===== config.mk =====
export PLATFORM = asap7
export DESIGN_NAME = special_tile_renderer
export DESIGN_NICKNAME = d
export VERILOG_FILES = /design/src/rtl/special_tile_renderer.sv
export SDC_FILE = /design/constraint.sdc
export NUM_CORES = 1
export LEC_CHECK = 0
export BUFFER_PORTS_ARGS = -buffer_cell BUFx2_ASAP7_75t_R
export CAP_MARGIN = 10
export CORE_MARGIN = 0.5
export CORE_UTILIZATION = 50
export CORNER = WC
export CTS_CLUSTER_SIZE = 24
export DETAILED_ROUTE_END_ITERATION = 10
export PLACE_DENSITY = 0.75
export RECOVER_POWER = 100
export SLEW_MARGIN = 20
export SYNTH_ARGS = -nofsm -noshare
export SYNTH_HDL_FRONTEND = slang
export SYNTH_SLANG_ARGS = --single-unit

===== constraint.sdc =====
# times in ps, capacitances in fF
create_clock -name clk -period 880 [get_ports clk]
set_clock_uncertainty 5 [all_clocks]
set_input_delay 88 -clock clk [delete_from_list [all_inputs] [get_ports clk]]
set_output_delay 88 -clock clk [all_outputs]
set_load 0.5 [all_outputs]

===== src/rtl/special_tile_renderer.sv =====
// Special tile renderer: scans up to NUM_TILES "plus"/"minus" power-up tiles
// and streams their pixels into the framebuffer write mux, one pixel per cycle.
//
// Ports:
//   clk, reset            system clock, synchronous active-high reset
//   start                 request a frame render (sampled only when idle)
//   tile_x, tile_y        packed cell coordinates, tile k at [k*COORD_W +: COORD_W]
//   tile_kind             per tile: 1 = plus, 0 = minus
//   tile_en               per tile: 1 = draw
//   pixel_ready           framebuffer accepts the presented pixel
//   xLoc, yLoc, colour    registered pixel address and colour
//   plot                  pixel valid
//   busy                  high whenever not idle
//   done                  one-cycle completion pulse
module special_tile_renderer #(
    parameter int unsigned NUM_TILES = 2,
    parameter int unsigned COORD_W   = 5,
    parameter int unsigned LOC_W     = 9,
    parameter int unsigned CELL      = 10,
    parameter int unsigned TILE      = 9,
    parameter int unsigned X_ORIGIN  = 80,
    parameter int unsigned Y_ORIGIN  = 0,
    parameter logic [2:0]  COL_PLUS  = 3'b100,
    parameter logic [2:0]  COL_MINUS = 3'b010,
    parameter logic [2:0]  COL_BG    = 3'b111
) (
    input  logic                         clk,
    input  logic                         reset,
    input  logic                         start,
    input  logic [NUM_TILES*COORD_W-1:0] tile_x,
    input  logic [NUM_TILES*COORD_W-1:0] tile_y,
    input  logic [NUM_TILES-1:0]         tile_kind,
    input  logic [NUM_TILES-1:0]         tile_en,
    input  logic                         pixel_ready,
    output logic [LOC_W-1:0]             xLoc,
    output logic [LOC_W-1:0]             yLoc,
    output logic [2:0]                   colour,
    output logic                         plot,
    output logic                         busy,
    output logic                         done
);

    localparam int unsigned IDX_W   = (NUM_TILES > 1) ? $clog2(NUM_TILES) : 1;
    localparam int unsigned RC_W    = $clog2(TILE);
    localparam int unsigned BAND_LO = TILE / 3;
    localparam int unsigned BAND_HI = (2 * TILE) / 3;

    typedef enum logic [1:0] {StIdle, StSeek, StScan, StDone} state_e;

    state_e                       state_q, state_d;
    logic [IDX_W-1:0]             idx_q, idx_d;
    logic [RC_W-1:0]              row_q, row_d, col_q, col_d;
    logic                         plot_q, plot_d;
    logic                         busy_q, done_q;
    logic [LOC_W-1:0]             xloc_q, yloc_q, xloc_d, yloc_d;
    logic [2:0]                   colour_q, colour_d;
    logic [NUM_TILES*COORD_W-1:0] tx_q, ty_q;
    logic [NUM_TILES-1:0]         kind_q, en_q;
    logic                         snap, load_pix, last_idx;

    logic [COORD_W-1:0] tx_cur, ty_cur;
    logic               kind_cur, row_in_band, col_in_band, glyph;
    logic [31:0]        xsum, ysum;

    assign last_idx = (idx_q == IDX_W'(NUM_TILES - 1));

    always_comb begin
        state_d  = state_q;
        idx_d    = idx_q;
        row_d    = row_q;
        col_d    = col_q;
        plot_d   = plot_q;
        snap     = 1'b0;
        load_pix = 1'b0;
        unique case (state_q)
            StIdle: begin
                if (start) begin
                    snap    = 1'b1;
                    idx_d   = '0;
                    state_d = StSeek;
                end
            end
            StSeek: begin
                if (en_q[idx_q]) begin
                    row_d    = '0;
                    col_d    = '0;
                    plot_d   = 1'b1;
                    load_pix = 1'b1;
                    state_d  = StScan;
                end else if (last_idx) begin
                    state_d = StDone;
                end else begin
                    idx_d = idx_q + IDX_W'(1);
                end
            end
            StScan: begin
                // Only an accepted pixel advances; a stalled pixel keeps its registers.
                if (plot_q && pixel_ready) begin
                    if (col_q == RC_W'(TILE - 1)) begin
                        col_d = '0;
                        if (row_q == RC_W'(TILE - 1)) begin
                            row_d  = '0;
                            plot_d = 1'b0;
                            if (last_idx) begin
                                state_d = StDone;
                            end else begin
                                idx_d   = idx_q + IDX_W'(1);
                                state_d = StSeek;
                            end
                        end else begin
                            row_d    = row_q + RC_W'(1);
                            load_pix = 1'b1;
                        end
                    end else begin
                        col_d    = col_q + RC_W'(1);
                        load_pix = 1'b1;
                    end
                end
            end
            StDone: begin
                state_d = StIdle;
            end
            default: begin
                state_d = StIdle;
            end
        endcase
    end

    // Pixel address and colour for the next presented pixel (row_d/col_d of tile idx_q).
    always_comb begin
        tx_cur      = tx_q[idx_q*COORD_W +: COORD_W];
        ty_cur      = ty_q[idx_q*COORD_W +: COORD_W];
        kind_cur    = kind_q[idx_q];
        xsum        = X_ORIGIN + 32'(tx_cur) * CELL + 32'(col_d);
        ysum        = Y_ORIGIN + 32'(ty_cur) * CELL + 32'(row_d);
        xloc_d      = xsum[LOC_W-1:0];
        yloc_d      = ysum[LOC_W-1:0];
        row_in_band = (32'(row_d) >= BAND_LO) && (32'(row_d) < BAND_HI);
        col_in_band = (32'(col_d) >= BAND_LO) && (32'(col_d) < BAND_HI);
        // Horizontal bar starts at col 2; the plus adds a vertical bar.
        glyph       = (row_in_band && (32'(col_d) >= 32'd2)) || (kind_cur && col_in_band);
        colour_d    = glyph ? (kind_cur ? COL_PLUS : COL_MINUS) : COL_BG;
    end

    always_ff @(posedge clk) begin
        if (reset) begin
            state_q  <= StIdle;
            idx_q    <= '0;
            row_q    <= '0;
            col_q    <= '0;
            plot_q   <= 1'b0;
            busy_q   <= 1'b0;
            done_q   <= 1'b0;
            xloc_q   <= '0;
            yloc_q   <= '0;
            colour_q <= '0;
            tx_q     <= '0;
            ty_q     <= '0;
            kind_q   <= '0;
            en_q     <= '0;
        end else begin
            state_q <= state_d;
            idx_q   <= idx_d;
            row_q   <= row_d;
            col_q   <= col_d;
            plot_q  <= plot_d;
            busy_q  <= (state_d != StIdle);
            done_q  <= (state_d == StDone);
            if (load_pix) begin
                xloc_q   <= xloc_d;
                yloc_q   <= yloc_d;
                colour_q <= colour_d;
            end
            if (snap) begin
                tx_q   <= tile_x;
                ty_q   <= tile_y;
                kind_q <= tile_kind;
                en_q   <= tile_en;
            end
        end
    end

    assign xLoc   = xloc_q;
    assign yLoc   = yloc_q;
    assign colour = colour_q;
    assign plot   = plot_q;
    assign busy   = busy_q;
    assign done   = done_q;

endmodule


===== asap7_excerpts/config.mk =====
# From asap7/config.mk (excerpt)
# The design's config.mk overrides what is set with ?=.
export DONT_USE_CELLS          = *x1p*_ASAP7* *xp*_ASAP7*
export DONT_USE_CELLS          += SDF* ICG*
export IO_PLACER_H             ?= M4
export IO_PLACER_V             ?= M5
export MIN_ROUTING_LAYER       ?= M2
export MIN_CLK_ROUTING_LAYER   ?= M4
export MAX_ROUTING_LAYER       ?= M7

===== asap7_excerpts/tech.lef =====
# From asap7/lef/asap7_tech_1x_201209.lef (excerpt)
LAYER M1
  TYPE ROUTING ;
  DIRECTION VERTICAL ;
  PITCH 0.036 ;
  WIDTH 0.018 ;
END M1
LAYER M2
  TYPE ROUTING ;
  DIRECTION HORIZONTAL ;
  WIDTH 0.018 ;
  PITCH 0.045 0.036 ;
END M2
LAYER M3
  TYPE ROUTING ;
  DIRECTION VERTICAL ;
  PITCH 0.036 ;
  WIDTH 0.018 ;
END M3
LAYER M4
  TYPE ROUTING ;
  DIRECTION HORIZONTAL ;
  PITCH 0.048 ;
  WIDTH 0.024 ;
END M4
LAYER M5
  TYPE ROUTING ;
  DIRECTION VERTICAL ;
  PITCH 0.048 ;
  WIDTH 0.024 ;
END M5
LAYER M6
  TYPE ROUTING ;
  DIRECTION HORIZONTAL ;
  PITCH 0.064 ;
  WIDTH 0.032 ;
END M6
LAYER M7
  TYPE ROUTING ;
  DIRECTION VERTICAL ;
  PITCH 0.064 ;
  WIDTH 0.032 ;
  TYPE ROUTING ;
  DIRECTION VERTICAL ;
END M7
# From asap7/lef/asap7sc7p5t_28_R_1x_220121a.lef (excerpt)
SITE asap7sc7p5t
  CLASS CORE ;
  SIZE 0.054 BY 0.270 ;
END asap7sc7p5t

===== asap7_excerpts/setRC.tcl =====
# From asap7/setRC.tcl (excerpt)
# kohm/um and fF/um, for estimates until the routed wires are extracted.
set_layer_rc -layer M2 -resistance 4.62311E-02 -capacitance 1.84542E-01
set_layer_rc -layer M3 -resistance 3.63251E-02 -capacitance 1.53955E-01
set_layer_rc -layer M4 -resistance 2.03083E-02 -capacitance 1.89434E-01
set_layer_rc -layer M5 -resistance 1.93005E-02 -capacitance 1.71593E-01
set_layer_rc -layer M6 -resistance 1.18619E-02 -capacitance 1.76146E-01
set_layer_rc -layer M7 -resistance 1.25311E-02 -capacitance 1.47030E-01
set_wire_rc -signal -resistance 3.23151E-02 -capacitance 1.73323E-01
set_wire_rc -clock -resistance 5.13971E-02 -capacitance 1.44549E-01

===== asap7_excerpts/cells.lib =====
/* Parts of the Liberty data used for synthesis and timing (excerpt, values as in the source).
   Cells: for some kinds of gate, the type with the most total area after synthesis of run 1. It
   also covers part of the worst setup path after synthesis of run 1. Some of that path's arcs have
   their delay table, in full. Of an arc's conditions, only those that set its delay on the path are
   kept. All files have the units and conditions of the first. Other cells, attributes and tables
   are omitted. */
/* asap7/lib/NLDM/asap7sc7p5t_AO_RVT_SS_nldm_211120.lib.gz */
library (asap7sc7p5t_AO_RVT_SS_nldm_211120) {
  delay_model : table_lookup;
  capacitive_load_unit (1,ff);
  leakage_power_unit : "1pW";
  time_unit : "1ps";
  voltage_unit : "1V";
  input_threshold_pct_fall : 50;
  input_threshold_pct_rise : 50;
  nom_temperature : 100;
  nom_voltage : 0.63;
  output_threshold_pct_fall : 50;
  output_threshold_pct_rise : 50;
  slew_lower_threshold_pct_fall : 10;
  slew_lower_threshold_pct_rise : 10;
  slew_upper_threshold_pct_fall : 90;
  slew_upper_threshold_pct_rise : 90;
  operating_conditions (PVT_0P63V_100C) {
    process : 1;
    temperature : 100;
    voltage : 0.63;
  }
  cell (AO21x1_ASAP7_75t_R) {
    area : 0.08748;
    leakage_power () {
      value : 1595.57;
    }
    pin (Y) {
      direction : output;
      function : "(A1 * A2) + (B)";
    }
    pin (A1) {
      direction : input;
      capacitance : 0.514506;
    }
    pin (A2) {
      direction : input;
      capacitance : 0.528252;
    }
    pin (B) {
      direction : input;
      capacitance : 0.529141;
    }
  }
}
/* asap7/lib/NLDM/asap7sc7p5t_INVBUF_RVT_SS_nldm_220122.lib.gz */
library (asap7sc7p5t_INVBUF_RVT_SS_nldm_211120) {
  cell (BUFx2_ASAP7_75t_R) {
    area : 0.0729;
    leakage_power () {
      value : 1885.9;
    }
    pin (Y) {
      direction : output;
      function : "A";
    }
    pin (A) {
      direction : input;
      capacitance : 0.5065;
    }
  }
}
/* asap7/lib/NLDM/asap7sc7p5t_OA_RVT_SS_nldm_211120.lib.gz */
library (asap7sc7p5t_OA_RVT_SS_nldm_211120) {
  cell (OA211x2_ASAP7_75t_R) {
    area : 0.11664;
    leakage_power () {
      value : 2244.72;
    }
    pin (Y) {
      direction : output;
      function : "(A1 * B * C) + (A2 * B * C)";
    }
    pin (A1) {
      direction : input;
      capacitance : 0.452518;
    }
    pin (A2) {
      direction : input;
      capacitance : 0.481403;
    }
    pin (B) {
      direction : input;
      capacitance : 0.364942;
    }
    pin (C) {
      direction : input;
      capacitance : 0.375156;
    }
  }
}
/* asap7/lib/NLDM/asap7sc7p5t_SEQ_RVT_SS_nldm_220123.lib */
library (asap7sc7p5t_SEQ_RVT_SS_nldm_220123) {
  cell (DFFHQNx1_ASAP7_75t_R) {
    area : 0.2916;
    leakage_power () {
      value : 3148.24;
    }
    pin (QN) {
      direction : output;
      function : "IQN";
    }
    pin (CLK) {
      direction : input;
      capacitance : 0.446638;
    }
    pin (D) {
      direction : input;
      capacitance : 0.524726;
    }
    ff (IQN,IQNN) {
      clocked_on : "CLK";
      next_state : "!D";
    }
  }
}
/* asap7/lib/NLDM/asap7sc7p5t_SIMPLE_RVT_SS_nldm_211120.lib.gz */
library (asap7sc7p5t_SIMPLE_RVT_SS_nldm_211120) {
  lu_table_template (delay_template_7x7_x1) {
    variable_1 : input_net_transition;
    variable_2 : total_output_net_capacitance;
  }
  cell (FAx1_ASAP7_75t_R) {
    area : 0.20412;
    pin (CON) {
      direction : output;
      function : "(!A * !B) + (!A * !CI) + (!B * !CI)";
      timing () {
        related_pin : "A";
        timing_sense : negative_unate;
        timing_type : combinational;
        when : "(B * !CI)";
        cell_rise (delay_template_7x7_x1) {
          index_1 ("5, 10, 20, 40, 80, 160, 320");
          index_2 ("0.72, 1.44, 2.88, 5.76, 11.52, 23.04, 46.08");
          values ( \
            "29.0241, 38.3092, 56.7234, 93.4725, 166.818, 313.562, 606.807", \
            "30.7195, 40.033, 58.4913, 95.2504, 168.645, 315.306, 608.614", \
            "33.7142, 43.0608, 61.5018, 98.3087, 171.677, 318.458, 611.709", \
            "39.079, 48.4331, 66.912, 103.844, 177.12, 324.025, 617.156", \
            "47.6236, 58.2134, 76.9803, 113.927, 187.63, 334.404, 627.569", \
            "59.114, 72.0903, 94.8729, 134.314, 207.526, 354.485, 648.11", \
            "73.7275, 90.3847, 118.965, 167.089, 247.892, 393.568, 686.78" \
          );
        }
      }
    }
    pin (SN) {
      direction : output;
      function : "(A * B * !CI) + (A * !B * CI) + (!A * B * CI) + (!A * !B * !CI)";
    }
    pin (A) {
      direction : input;
      capacitance : 1.68142;
    }
    pin (B) {
      direction : input;
      capacitance : 1.83977;
    }
    pin (CI) {
      direction : input;
      capacitance : 1.3961;
    }
  }
  cell (NAND2x1_ASAP7_75t_R) {
    area : 0.08748;
    leakage_power () {
      value : 1019.9;
    }
    pin (Y) {
      direction : output;
      function : "(!A) + (!B)";
      timing () {
        related_pin : "B";
        timing_sense : negative_unate;
        timing_type : combinational;
        cell_fall (delay_template_7x7_x1) {
          index_1 ("5, 10, 20, 40, 80, 160, 320");
          index_2 ("0.72, 1.44, 2.88, 5.76, 11.52, 23.04, 46.08");
          values ( \
            "9.04854, 12.295, 18.7377, 31.3295, 56.5121, 106.926, 207.685", \
            "10.6959, 13.9157, 20.2713, 32.9274, 58.1465, 108.504, 209.284", \
            "13.6523, 17.3212, 23.6727, 36.3268, 61.5266, 111.892, 212.49", \
            "17.6222, 22.6604, 30.5918, 43.5317, 68.4885, 118.522, 219.377", \
            "22.5577, 29.4689, 40.4363, 56.6554, 82.4762, 132.469, 232.882", \
            "28.3729, 38.0318, 53.0942, 75.6394, 108.877, 159.779, 261.03", \
            "34.65, 47.8183, 68.7592, 99.8869, 144.873, 213.552, 318.866" \
          );
        }
      }
    }
    pin (A) {
      direction : input;
      capacitance : 0.924899;
    }
    pin (B) {
      direction : input;
      capacitance : 0.924444;
    }
  }
  cell (OR2x2_ASAP7_75t_R) {
    area : 0.08748;
    pin (Y) {
      direction : output;
      function : "(A) + (B)";
      timing () {
        related_pin : "A";
        timing_sense : positive_unate;
        timing_type : combinational;
        cell_fall (delay_template_7x7_x1) {
          index_1 ("5, 10, 20, 40, 80, 160, 320");
          index_2 ("1.44, 2.88, 5.76, 11.52, 23.04, 46.08, 92.16");
          values ( \
            "35.482, 40.6937, 49.3193, 64.3653, 92.7919, 148.784, 260.431", \
            "36.8618, 42.101, 50.722, 65.7727, 94.2038, 150.192, 261.849", \
            "39.4118, 44.6492, 53.2617, 68.3489, 96.7655, 152.782, 264.424", \
            "44.2834, 49.4875, 58.1488, 73.2201, 101.653, 157.664, 269.293", \
            "52.104, 57.5934, 66.4009, 81.6684, 110.13, 166.133, 277.745", \
            "62.4248, 68.1651, 77.5249, 93.1923, 121.838, 177.845, 289.44", \
            "75.6178, 81.9792, 91.8812, 108.094, 137.037, 193.357, 305.081" \
          );
        }
      }
    }
    pin (A) {
      direction : input;
      capacitance : 0.473034;
    }
    pin (B) {
      direction : input;
      capacitance : 0.486821;
    }
  }
}

==> The excerpt's cells in the synthesized netlist of run 1 <==
{ "synth_cell_usage": {"columns": ["cell", "n", "total_area_um2"], "rows": [
  ["DFFHQNx1", 59, 17.204],
  ["OA211x2", 37, 4.316],
  ["BUFx2", 53, 3.864],
  ["NAND2x1", 40, 3.499],
  ["AO21x1", 27, 2.362],
  ["FAx1", 4, 0.816],
  ["OR2x2", 5, 0.437],
  ["types not in the excerpt (39)", 222, 22.351],
  ["all cells", 447, 54.850]
]} }

==> Cell delays on the worst setup path before layout of run 1 <==
Ideal clock, no wire load.
{ "synth_launch": {"path_kind": "register to register", "launch_clk_at_ps": 0.0} }
{ "synth_arcs": {"columns": ["cell", "pins", "edges", "in_slew_ps", "load_cap_fF", "arc_delay_ps"], "rows": [
  ["DFFHQNx1", "CLK to QN", "rise to rise", 0.0, 4.40, 98.4],
  ["INVx1", "A to Y", "rise to fall", 79.1, 1.92, 36.0],
  ["OR4x1", "C to Y", "fall to fall", 38.1, 3.62, 82.5],
  ["OR3x1", "C to Y", "fall to fall", 51.4, 0.49, 49.9],
  ["AND2x2", "B to Y", "fall to fall", 18.1, 3.79, 40.2],
  ["OR2x2", "A to Y", "fall to fall", 26.7, 1.68, 41.9],
  ["FAx1", "A to CON", "fall to rise", 19.2, 1.95, 49.3],
  ["FAx1", "CI to CON", "rise to fall", 86.8, 1.82, 55.9],
  ["NAND2x1", "B to Y", "fall to rise", 65.9, 1.83, 39.0],
  ["NAND2x1", "B to Y", "rise to fall", 45.3, 1.70, 25.1],
  ["NAND2x1", "B to Y", "fall to rise", 28.3, 0.45, 17.8],
  ["AO221x1", "B2 to Y", "rise to rise", 20.6, 0.36, 34.3],
  ["OA211x2", "B to Y", "rise to rise", 16.8, 0.51, 37.8],
  ["BUFx2", "A to Y", "rise to rise", 16.2, 0.52, 25.2]
]} }
{ "synth_path_end": {"arrival_ps": 633.3, "required_time_ps": 847.4, "slack_ps": 214.1} }

==> results of run 1 <==
-- worst max-delay path, delay by kind of cell (launching register included) --
family | cells | cell delay [ps]
simple gates | 5 | 204
compound gates | 4 | 191
fa+ha+maj | 1 | 39
buf+inv | 1 | 100
xor+xnor | 1 | 61
flops | 1 | 161
-- kinds of logic after synthesis --
logic type,after synthesis,synth area share (%)
and+or+nand+nor,137,23.3
DFF,59,31.4
AOI/OAI and AO/OA,111,24.0
adders and majority gates,8,2.47
buffers and inverters,114,13.5
xor gates and xnor gates,18,5.32
-- metal layers --
metal  up-vias  track usage (%)
M1        1473                -
M2        1979             21.8
M3         196             16.3
M4          35             2.14
M5           0             3.17
M6           0                0
M7           -                0
-- layout by cell type (no fill, tap or decap), types with 2 or more instances in the layout --
cell,n
BUFx2_ASAP7_75t_R,62
OR4x2_ASAP7_75t_R,2
AND4x1_ASAP7_75t_R,5
XNOR2x1_ASAP7_75t_R,2
OA211x2_ASAP7_75t_R,37
NOR2x1_ASAP7_75t_R,17
INVx1_ASAP7_75t_R,46
AND2x2_ASAP7_75t_R,25
OR2x2_ASAP7_75t_R,5
AO32x1_ASAP7_75t_R,4
MAJx2_ASAP7_75t_R,3
BUFx10_ASAP7_75t_R,2
OAI21x1_ASAP7_75t_R,8
AND5x1_ASAP7_75t_R,2
NAND2x1_ASAP7_75t_R,41
INVx2_ASAP7_75t_R,4
XOR2x2_ASAP7_75t_R,5
OA21x2_ASAP7_75t_R,9
AOI21x1_ASAP7_75t_R,5
OR4x1_ASAP7_75t_R,3
AO21x1_ASAP7_75t_R,27
AOI221x1_ASAP7_75t_R,2
FAx1_ASAP7_75t_R,4
INVx3_ASAP7_75t_R,3
AO221x1_ASAP7_75t_R,5
OR5x1_ASAP7_75t_R,2
NAND3x1_ASAP7_75t_R,2
DFFHQNx1_ASAP7_75t_R,59
XNOR2x2_ASAP7_75t_R,11
AND3x1_ASAP7_75t_R,8
AOI211x1_ASAP7_75t_R,9
OR3x1_ASAP7_75t_R,20
-- metrics by stage --
| stage | util, % | area (um2) |
|---|---|---|
| final | 53.4 | 57.1 |
| after global routing | 53.4 | 57.1 |
| after CTS | 53.5 | 57.2 |
| after detailed placement | 52.1 | 55.7 |
| after global placement | 52.1 | 55.7 |
| after floorplan | - | 54.9 |
-- Yosys cell counts (9+ instances only) --
| master | number | area share (%) |
|---|---|---|
| NOR2x1_ASAP7_75t_R | 17 | 2.7 |
| OR3x1_ASAP7_75t_R | 20 | 3.2 |
| OA21x2_ASAP7_75t_R | 9 | 1.7 |
| BUFx2_ASAP7_75t_R | 53 | 7.0 |
| AO21x1_ASAP7_75t_R | 27 | 4.3 |
| AND2x2_ASAP7_75t_R | 24 | 3.8 |
| INVx1_ASAP7_75t_R | 46 | 3.7 |
| AOI211x1_ASAP7_75t_R | 9 | 2.9 |
| NAND2x1_ASAP7_75t_R | 40 | 6.4 |
| DFFHQNx1_ASAP7_75t_R | 59 | 31 |
| XNOR2x2_ASAP7_75t_R | 11 | 3.2 |
| OA211x2_ASAP7_75t_R | 37 | 7.9 |
-- how the worst min path moves through the flow --
stage	start	endpoint	slack (ps)	cells past startpoint
floorplan	colour[0]$_SDFFE_PP0P_	colour[0]$_SDFFE_PP0P_	78	1
global placement	colour[0]$_SDFFE_PP0P_	colour[0]$_SDFFE_PP0P_	82	1
detailed placement	colour[1]$_SDFFE_PP0P_	colour[1]$_SDFFE_PP0P_	86	1
CTS	tile_x[1]	tx_q[1]$_SDFFE_PP0P_	27	2
global route	tile_x[1]	tx_q[1]$_SDFFE_PP0P_	20	2
finish	tile_x[1]	tx_q[1]$_SDFFE_PP0P_	30	2
-- power groups by stage --
stage	Clock (W)	Combinational, W	Sequential, W
global placement	0	0.0000615	0.0000770
floorplan	0	0.0000622	0.0000757
global route	0.0000444	0.0000654	0.0000747
finish	0.0000418	0.0000622	0.0000742
detailed placement	0	0.0000623	0.0000770
CTS	0.0000421	0.0000624	0.0000744
-- cell type report --
cell class | count | area (um2) | share of cell area [%]
repair buffers | 52 | 3.79 | 6.64
inverters | 50 | 2.25 | 3.94
clock inverters | 3 | 0.219 | 0.383
flip-flops and latches | 59 | 17.2 | 30.2
multi-input cells | 274 | 30.1 | 52.8
clock buffers | 13 | 1.25 | 2.20
well taps | 76 | 2.22 | 3.88
-- registers in the layout, summed over array words and instances, names as in the netlist --
register	cells
colour	3
row_q	4
idx_q	1
kind_q	2
ty_q	10
plot	1
state_q	2
xLoc	9
busy	1
yLoc	9
tx_q	10
col_q	4
en_q	2
done	1
==> results.txt, run 1 <==
The flow ran to the end, and the final reports show no timing, DRC or antenna violations. The measured slew at the worst slew-check pin is 225 ps. The worst-case headroom to the max-slew limit came out at ~30%. In this run the power density over the cells is 3120 mW/mm2. The last weighted congestion value of the routability-driven placer came out at 0.545. Of all flip-flops after synthesis, the portion carrying an async set or reset was 0%. The maximum count of clock buffers along a single path came out at 2. TritonCTS built the clock tree. The count of synthesis-stage warnings from yosys came out at 1. The via count of the first global-routing pass was 3483. The worst flop-to-flop path endpoint is yLoc[7]$_SDFFE_PP0P_. The design draws between 0.00015 and 0.0002 W. For the worst setup path, the data required time is between 900 and 1000 ps. The number of synthesized register bits is about 60.

The highest metal layer carrying signal wires in the routed design is M5. Of the synthesized area, sequential elements account for 31.4%. The largest net degree at the start of global routing came out at 47. Dividing the synthesized area by the synthesized cell count gives 0.123 um2.

The number of buffers inserted by port buffering came out at 51. The cell at the root of the clock tree is BUFx2_ASAP7_75t_R. The final setup TNS is 0 ps. The tool flagged a number of max-cap violations equal to 0. The clock latency at the later pin of the worst-skew pair is 94 ps. The die span in y is between 10 and 15 um. The number of clock sinks is between 50 and 60. The critical path ends at yLoc[7]$_SDFFE_PP0P_. The first global-routing pass estimated approximately 1500 um of wire.

The cell count after synthesis is 447. STA classifies the critical path startpoint as a flip-flop. The floorplan step defined a die boundary enclosing between 100 and 150 um2. The leakage power figure is 688 nW. The routed length on M3 came out at 428 um. The clock-pin slew on the worst setup and hold paths came out at 49 ps. From synthesis to final layout, the design area changed by 4.01%. The arrival time of the worst setup path came out at 854 ps. Across all setup checks in the final design, the least slack found is around 110 ps. After detailed routing, the M4 layer carries 73 um of wire. The final setup violation count is 0. During I/O placement, the number of pins put on the boundary was 52. Dividing the detail-routed via count by the number of cells gives 6.99. TritonCTS created 9 clock buffers. The net count after synthesis came out at 479. The HPWL after detailed placement came out at 671 um. The residual overflow from global routing is 0.

The average wire per standard cell is ~1.7 um. The critical path in this run is classified as flip-flop to flip-flop. The worst register-to-register path begins at idx_q$_SDFFE_PP0P_. The number of distinct library cells after synthesis came out at 46.

For this run, the number of standard cells in the final layout without fillers is 527. The final worst hold slack is 30.2 ps. In this run the worst path has a maximum fanout of 18. The DRC violation total after the first TritonRoute iteration came out at 111.

The highest clock rate is 1.30 GHz. The combinational share of power is a little over a third. The worst setup path is captured at a flip-flop.

The floorplan row count is 38. The number of placed instances, taps included came out at 511. The setup fix buffers added after clock tree synthesis came out at 0. The critical path goes through INVx1 > AO21x1 > OR3x1 > NOR2x1 > OR2x2 > FAx1 > OR3x1 > AO21x1 > AOI211x1 > XNOR2x2 > AO21x1 > AND2x2.

The number of antenna cells inserted is 0. The number of vias in the routed layout came out at between 3000 and 4000. The count of nets after finishing is between 400 and 500. The number of hold buffers added after cts is 0. The final critical-path share of the clock period came out at 87.3%.

Net switching is 32.0% of the power. The pre-CTS setup slack is approximately 150 ps. The portion of total power attributed to the clock network is 23.4%. The worst path in the final design needs a cycle of between 700 and 800 ps, including I/O delays and setup. Setup repair after global routing left no endpoint under its margin.

Wires add up to 909 um. The number of levels in the clock H-tree came out at 3. The total area inside the core boundary comes to 107 um2. For this configuration, the core starts out at a cell density of 51.3%. The fraction of layout cells with a size suffix above 1 came out at 39.0%.

The total iterations of the first detailed-routing run came out at 2. The worst hold path class is input pin to flip-flop. Tracing the worst setup path back leads to its startpoint at idx_q$_SDFFE_PP0P_.

The number of gates resized after CTS was 0. The total count of max-transition violations in the final report is 0. The cell area that synthesis handed to floorplanning was 54.9 um2.

Global routing used between 8 and 9% of the available tracks. The number of failing hold endpoints at the final stage is 0. For this run, the leading register cell type out of synthesis is DFFHQNx1_ASAP7_75t_R. Among the stages of the critical path, the cell type that occurs most often is AO21x1_ASAP7_75t_R. The post-route antenna net violation count came out at 0. The setup slack of the most critical reg-to-reg path came out at 112 ps.

The portion of total power attributed to sequential cells is 41.7%. The internal power contribution is 0.000120 W. The largest vdd supply drop came out at 0.00131 V. Among all stages on the critical path, the largest delay is contributed by DFFHQNx1_ASAP7_75t_R. The largest stage delay on the critical path is 161 ps. The number of cells on the worst reg-to-reg path is 12.

The number of fill cells in the layout is 586. The width of the chip came out at about 11 um. The detailed-route DRC error count is 0. The net switching power came out at 0.0000570 W. The post-route M2 wirelength came out at roughly 380 um.
Power figures use the tool's default switching activity.
==> run 2, diff against run 1 <==
ABC_AREA = 1   (was unset)
==> run 2 against run 1 <==
The flow now finishes with violations (max-slew violations); synthesized cell count rose by 1.8%; clock power rose by 34%; synthesized area fell by 1.8%; sequential power rose by 34%; combinational power rose to 3.2 times the previous value; total power rose by 99%; via count fell by 3.3%; critical path type unchanged; die area fell by 1.6%; critical path depth rose by 1.
==> results.txt, run 2 <==
Power spread over the standard cell area amounts to 6020 mW/mm2. After detailed routing, the average wire length per cell comes to 1.56 um. The number of levels in the clock H-tree is 3. In the synthesized netlist the dominant register cell turns out to be DFFHQNx1_ASAP7_75t_R. The largest net degree at the start of global routing came out at 40. The fraction of layout cells with a size suffix above 1 is 35.6%. Across every metal layer, demand over resource in global routing totals a little under a tenth. By instance count, the leading cell after synthesis is INVx1_ASAP7_75t_R. Once placement completed, the tool counted placed cells totaling 552. Detailed routing placed a total of 67 um of wire on M4. The cell count after synthesis came out at 455. The total iterations of the first detailed-routing run is 3. The wire length of the first global-routing pass is 1500 um. The final critical-path share of the clock period is about four fifths.

The number of distinct library cells after synthesis is 35. The pre-CTS setup slack came out at 217 ps. The root buffer cell chosen for the clock tree is BUFx2_ASAP7_75t_R. The final critical delay including setup and external delays came out at 714 ps. STA classifies the critical path endpoint as a flip-flop.

The I/O pin count is 52. Of the total synthesized cell area, the portion taken by XOR and XNOR cells is 5.06%. The overall die area is around 130 um2.

The total CTS buffers came out at 9. In this run, post-CTS repair resized a total of 0 instances. The largest vdd supply drop is roughly 0.0021 V. STA classifies the critical path startpoint as a flip-flop.

The synthesized netlist occupies a cell area of 53.9 um2. The number of buffers inserted by port buffering is slightly above 50. The checks that failed: max-slew violations. Setup repair after global routing left no endpoint under its margin.

The detail route stage leaves a number of antenna-violating nets equal to 0. By startpoint and endpoint, the worst setup path is classified as flip-flop to flip-flop. The measured slew at the worst slew-check pin is 450 ps. The count of nets after finishing came out at a little over 500.

The final cell area excluding filler cells came out at 59.0 um2. The sequential element share of the synthesized area came out at 31.9%. The floorplan row count is 38. Summed over all nets, wire length on M3 after detailed routing comes to roughly 430 um.

The post-route M2 wirelength came out at ~370 um. The count of synthesis-stage warnings from yosys came out at 1. The cell taking the most area after synthesis is DFFHQNx1_ASAP7_75t_R.

The maximum fanout encountered on the critical timing path came out at 7. The via count of the first global-routing pass was 3448. The HPWL after detailed placement came out at 664 um. The maximum count of clock buffers along a single path came out at 2. The placed instances occupy a cell area of 57.2 um2. Once layout is complete, the utilization of the core stands at 55.7%. The clock-pin slew on the worst setup and hold paths came out at 53 ps.

In this run the post-CTS setup repair buffer count came out at 0. The filler-free cell count of the finished design came out at 568. By area, the combinational part of the netlist is dominated by compound AO/OA/AOI/OAI gates. The number of synthesized register bits is just under 60. The core region is between 100 and 150 um2.

The share of async-settable or async-resettable flops after synthesis came out at 0%. The synthesized area divided by synthesized cell count is 0.118 um2. The number of antenna diodes in the final layout is 0. After synthesis, the most frequently instantiated cells are 76 x INVx1_ASAP7_75t_R, 59 x DFFHQNx1_ASAP7_75t_R, 42 x NAND2x1_ASAP7_75t_R. The highest clock rate came out at 1.40 GHz. The number of clock sinks is 59. After synthesis, the largest area contributor takes up roughly a third of total cell area. The share of synthesized cell area in full adder, half adder and majority cells came out at under 10%. The final setup violation count came out at 0. Relative to the synthesized area, the layout overhead comes to 9.50%. The number of failing hold endpoints at the final stage is 0. The leakage power figure came out at a little over 700 nW. The library cell used most frequently in the layout, excluding fill and tap cells, is INVx1_ASAP7_75t_R. The worst hold path belongs to the class input pin to flip-flop. The total count of max-transition violations in the final report came out at 40. The detailed-route DRC error count is 0. The critical path data required time is between 900 and 1000 ps. The initial core utilization is 50.9%. The number of hold buffers added after cts is 0.

The DRC violation total after the first TritonRoute iteration is 97. The last weighted congestion value of the routability-driven placer is 0.532. The final setup slack of the worst path came out at 166 ps. The flow ran to the end, but the final reports show violations. The residual overflow from global routing is 0. The die is 11.4 um tall. The final layout contains routed wiring with a total length of between 800 and 900 um.

The final setup TNS came out at 0 ps. The net count after synthesis came out at 487. The routed via count divided by cell count came out at 6.27.

The count of max-cap constraint violations is 0. The clock reaches the later pin of the worst-skew pair after 96 ps. In the layout the commonest cells are 79 x INVx1_ASAP7_75t_R, 64 x BUFx2_ASAP7_75t_R, 59 x DFFHQNx1_ASAP7_75t_R. The worst pin sits at a relative slew slack of -40.5%.

The arrival time of the worst setup path is approximately 800 ps. The compound-cell area share of the yosys netlist is 26.5%. The width of the chip is 11.4 um. The largest registers in the layout are tx_q: 10 flops, ty_q: 10 flops.

The number of vias in the routed layout came out at ~3600. Of the total synthesized cell area, the portion taken by AND, OR, NAND and NOR gates is between 20% and 30%. The CTS tree is done.

After synthesis, the cell types taking the most area are DFFHQNx1_ASAP7_75t_R 32%, OA21x2_ASAP7_75t_R 7.8%, NAND2x1_ASAP7_75t_R 6.8%.
## run 2: cell count changes after synthesis, moves of 10 or more
cell and change:
AO21x1_ASAP7_75t_R -10, AOI21x1_ASAP7_75t_R +20, BUFx2_ASAP7_75t_R -23, INVx1_ASAP7_75t_R +30
NOR2x1_ASAP7_75t_R +18, OA211x2_ASAP7_75t_R -20, OA21x2_ASAP7_75t_R +32, OAI21x1_ASAP7_75t_R +20
OR3x1_ASAP7_75t_R -15
## run 2: per-stage QoR
step                      power (W)  hold slack, ps
final                      0.000355            14.4
after global routing       0.000370            4.59
after CTS                  0.000357            11.8
after detailed placement   0.000303            93.2
after global placement     0.000300            93.0
after floorplan            0.000292            80.3
## run 2: routing by layer
metal  global-route usage, %  vias up  part of all wire, %
M1                         -     1493                    -
M2                      21.0     1878                   41
M3                      18.3      158                   49
M4                      2.66       34                  7.6
M5                      2.68        0                  2.3
M6                         0        0                    0
M7                         0        -                    0
## run 2: cells by family after synthesis
logic type / Yosys count
buffers and inverters: 114
AO/OA/AOI/OAI: 131
adder cells (fa/ha/maj): 6
flip-flops: 59
AND/OR/NAND/NOR: 128
XOR/XNOR: 17
## run 2: worst paths after layout
check        slack, ps  depth (start not counted)                    to             startpoint
max reg2reg        166                         13  xLoc[6]$_SDFFE_PP0P_  state_q[1]$_SDFF_PP0_
min reg2reg         92                          2  yLoc[4]$_SDFFE_PP0P_   yLoc[4]$_SDFFE_PP0P_
min                 14                          2  ty_q[5]$_SDFFE_PP0P_              tile_y[5]
max                166                         13  xLoc[6]$_SDFFE_PP0P_  state_q[1]$_SDFF_PP0_
## run 2: power breakdown
group	internal (W)	switching, W
registers	0.0000889	0.0000101
logic	0.0000932	0.000106
clock network	0.0000311	0.0000250
## run 2: critical path: stages (launching register included)
cell	delay [ps]
DFFHQNx1_ASAP7_75t_R	89
INVx1_ASAP7_75t_R	28
NAND2x1_ASAP7_75t_R	54
INVx1_ASAP7_75t_R	72
NAND2x1_ASAP7_75t_R	50
NOR2x1_ASAP7_75t_R	31
AO21x1_ASAP7_75t_R	57
OR2x2_ASAP7_75t_R	48
FAx1_ASAP7_75t_R	52
FAx1_ASAP7_75t_R	55
AND2x2_ASAP7_75t_R	53
NOR2x1_ASAP7_75t_R	26
XNOR2x2_ASAP7_75t_R	57
OA21x2_ASAP7_75t_R	35
## run 2: layout make-up
type                    instances  area [um2]
clock buffers                  12        1.74
clock inverters                 4       0.292
fillers                       577        46.8
inverters                      80        3.53
multi-input cells             282        30.0
flip-flops and latches         59        17.2
well taps                      76        2.22
repair buffers                 55        4.01
==> run 3, diff against run 2 <==
PLACE_DENSITY = 0.78   (was 0.75)
clock period = 640 ps   (was 880 ps; I/O delays follow)
==> run 3 against run 2 <==
Setup slack lost 140 ps; register-to-register slack lost 140 ps; global-route usage shrank 0.14 points; hold slack gained 5.5 ps; final cell count grew 5.1%; critical path depth is the same; non-clock buffer count grew 30; critical endpoint unchanged; the run still ends with max-slew violations unresolved; clock power shrank 2%; critical path type unchanged; total power grew 32%; cell area grew 2.6%; sequential share of layout area shrank 0.71 points; combinational power grew 40%.
==> results.txt, run 3 (synthesized netlist as in run 2, its figures left out) <==
The clock-pin slew on the worst setup and hold paths is 43 ps. After detailed routing, the number of remaining DRC violations is 0. For this design the top-level I/O count stands at 52. The overall power of the completed layout came out at around 0.00047 W. The clock latency at the later pin of the worst-skew pair came out at around 94 ps. The die covers 130 um2. The largest net degree at the start of global routing is 40. The count of nets after finishing came out at 549. The CTS tree is done. In this run the worst hold path is classified as input pin to flip-flop. In the detailed route, the total length drawn on M3 is 446 um. In this run the worst setup path begins at state_q[1]$_SDFF_PP0_. Compared with the post-synthesis result, the final layout area differs by 12.3%. Setup repair after global routing left no endpoint under its margin. The average wire per standard cell came out at 1.50 um. The post-route M2 wirelength came out at 366 um. The slowest stage of the critical path is the DFFHQNx1_ASAP7_75t_R cell. In this run the critical register-to-register path is launched from state_q[1]$_SDFF_PP0_.

The arrival time of the worst setup path came out at 695 ps. The count of max-cap constraint violations came out at 0. Setup violations remaining at the end of the flow were counted as 0. The total count of max-transition violations in the final report is 40. The maximum count of clock buffers along a single path is 2. The sum of routed wire length over all layers is around 900 um.

The last weighted congestion value of the routability-driven placer is 0.579. The checks that failed: max-slew violations. The worst-case headroom to the max-slew limit is -41.7%.

Registers take 17.2 um2. The total iterations of the first detailed-routing run came out at 4. STA classifies the critical path endpoint as a flip-flop. The number of levels in the clock H-tree is 3. The largest vdd supply drop is 0.00258 V.

Post-CTS timing repair inserted 0 buffers for setup. During placement, the flow inserted port buffers numbering 51. The number of clock sinks is 59. After layout, the worst path uses a little over nine tenths of the clock period. The fraction of layout cells with a size suffix above 1 came out at 39.3%.

The first global-routing pass estimated around 1500 um of wire. The residual overflow from global routing is 0. The total CTS buffers came out at 9.

The HPWL after detailed placement came out at roughly 670 um. The initial core utilization is 50.9%. The number of failing hold endpoints at the final stage was 0. In this run the static leakage power is 743 nW. After routing, the total negative slack on setup checks comes to 0 ps. The number of fill cells in the layout is 563. The final standard cell utilization of the core came out at 57.2%.

The area of the placeable core is 106 um2. The number of vias in the routed layout came out at 3709. The detailed router finished its first iteration with 33 violations. The largest stage delay on the critical path is just over 90 ps. The measured slew at the worst slew-check pin is 454 ps. The multi-input gate area in the final layout is 29.9 um2.

The critical path data required time came out at 725 ps. The wire length on M4 came out at 59 um. The library cell used most frequently in the layout, excluding fill and tap cells, is BUFx2_ASAP7_75t_R. After detailed routing, the number of vias per cell comes to 6.21. The die is 11.4 um wide. The via count of the first global-routing pass came out at 3413. The repair_antennas step left the layout with diodes totalling 0. The die span in y is around 11 um. The final critical delay including setup and external delays is roughly 600 ps.

The worst setup path is of the flip-flop to flip-flop kind. The largest registers in the layout are tx_q: 10 flops, ty_q: 10 flops. The run finished, with violations left.

Across every metal layer, demand over resource in global routing totals around 9%. The cell family contributing the most delay on the critical path is simple AND/OR/NAND/NOR gates. For this design the ratio of total power to cell area is 7750 mW/mm2. The worst setup path is launched from a flip-flop. The buffer and inverter count on the worst path came out at 2. The uppermost layer routed is M5. Once detail routing completed, the nets flagged for antenna violations numbered 0. In the layout the commonest cells are 95 x BUFx2_ASAP7_75t_R, 78 x INVx1_ASAP7_75t_R, 58 x DFFHQNx1_ASAP7_75t_R.

The tree is rooted in a BUFx2_ASAP7_75t_R. The maximum fanout encountered on the critical timing path is 7. For this run, the top clock speed supported by timing is 1.64 GHz. The floorplan row count came out at 38. The critical path goes through INVx2 > NAND2x1 > INVx2 > NAND2x1 > NOR2x1 > AO21x1 > OR2x2 > FAx1 > FAx1 > AND2x2 > NOR2x1 > XNOR2x2 > OA21x2. In this run the most critical hold path is launched from start.
==> run 3: cell count changes in the layout (fill, tap and decap cells not counted), sizes merged <==
| cell | change |
|---|---|
| BUF | +32 |
| INV | -3 |
==> run 3: cell type report <==
| class | instances | area share (%) |
|---|---|---|
| Multi-Input combinational cell | 282 | 49.5 |
| Sequential cell | 59 | 28.5 |
| Timing Repair Buffer | 85 | 10.3 |
| Inverter | 80 | 5.83 |
| Tap cell | 76 | 3.66 |
| Clock buffer | 14 | 2.12 |
| Clock inverter | 1 | 0.120 |
==> run 3: path summary, 6_finish.rpt <==
kind	end	slack [ps]	depth (start not counted)
worst max-delay path	xLoc[6]$_SDFFE_PP0P_	30	13
worst min-delay path	busy$_SDFF_PP0_	20	4
worst max register to register	xLoc[6]$_SDFFE_PP0P_	30	13
worst min register to register	yLoc[5]$_SDFFE_PP0P_	93	2
==> run 3: report_power, final <==
| group | total [W] | internal, W | switching [W] |
|---|---|---|---|
| Combinational | 0.000280 | 0.000131 | 0.000149 |
| Sequential | 0.000134 | 0.000123 | 0.0000112 |
| Clock | 0.0000549 | 0.0000252 | 0.0000296 |
==> run 3: metal layers <==
| metal | up-vias | global-route usage [%] |
|---|---|---|
| M1 | 1552 | - |
| M2 | 1973 | 20.6 |
| M3 | 154 | 17.9 |
| M4 | 30 | 2.56 |
| M5 | 0 | 3.11 |
| M6 | 0 | 0 |
| M7 | - | 0 |
==> run 3: metrics by stage <==
stage / cells / worst slack (ps) / cell area [um2] / hold WS [ps]
finish: 597 / 30.2 / 60.5 / 20.0
CTS: 583 / 33.5 / 59.8 / 4.75
detailed placement: 558 / 42.3 / 57.7 / 93.2
global placement: 558 / 52.3 / 57.7 / 93.2
global route: 597 / 8.98 / 60.5 / 9.72
floorplan: 455 / 13.6 / 53.9 / 56.3
==> run 3: timing repair <==
action	4_1_cts	5_1_grt
hold buffers	10	14
hold endpoints to repair	10	14
gates resized for setup	0	0
==> run 3: worst min-delay path, delay by kind of cell <==
| kind | cells | cell delay, ps |
|---|---|---|
| AO/OA/AOI/OAI | 1 | 30 |
| buffers and inverters | 2 | 36 |
| AND/OR/NAND/NOR | 1 | 13 |
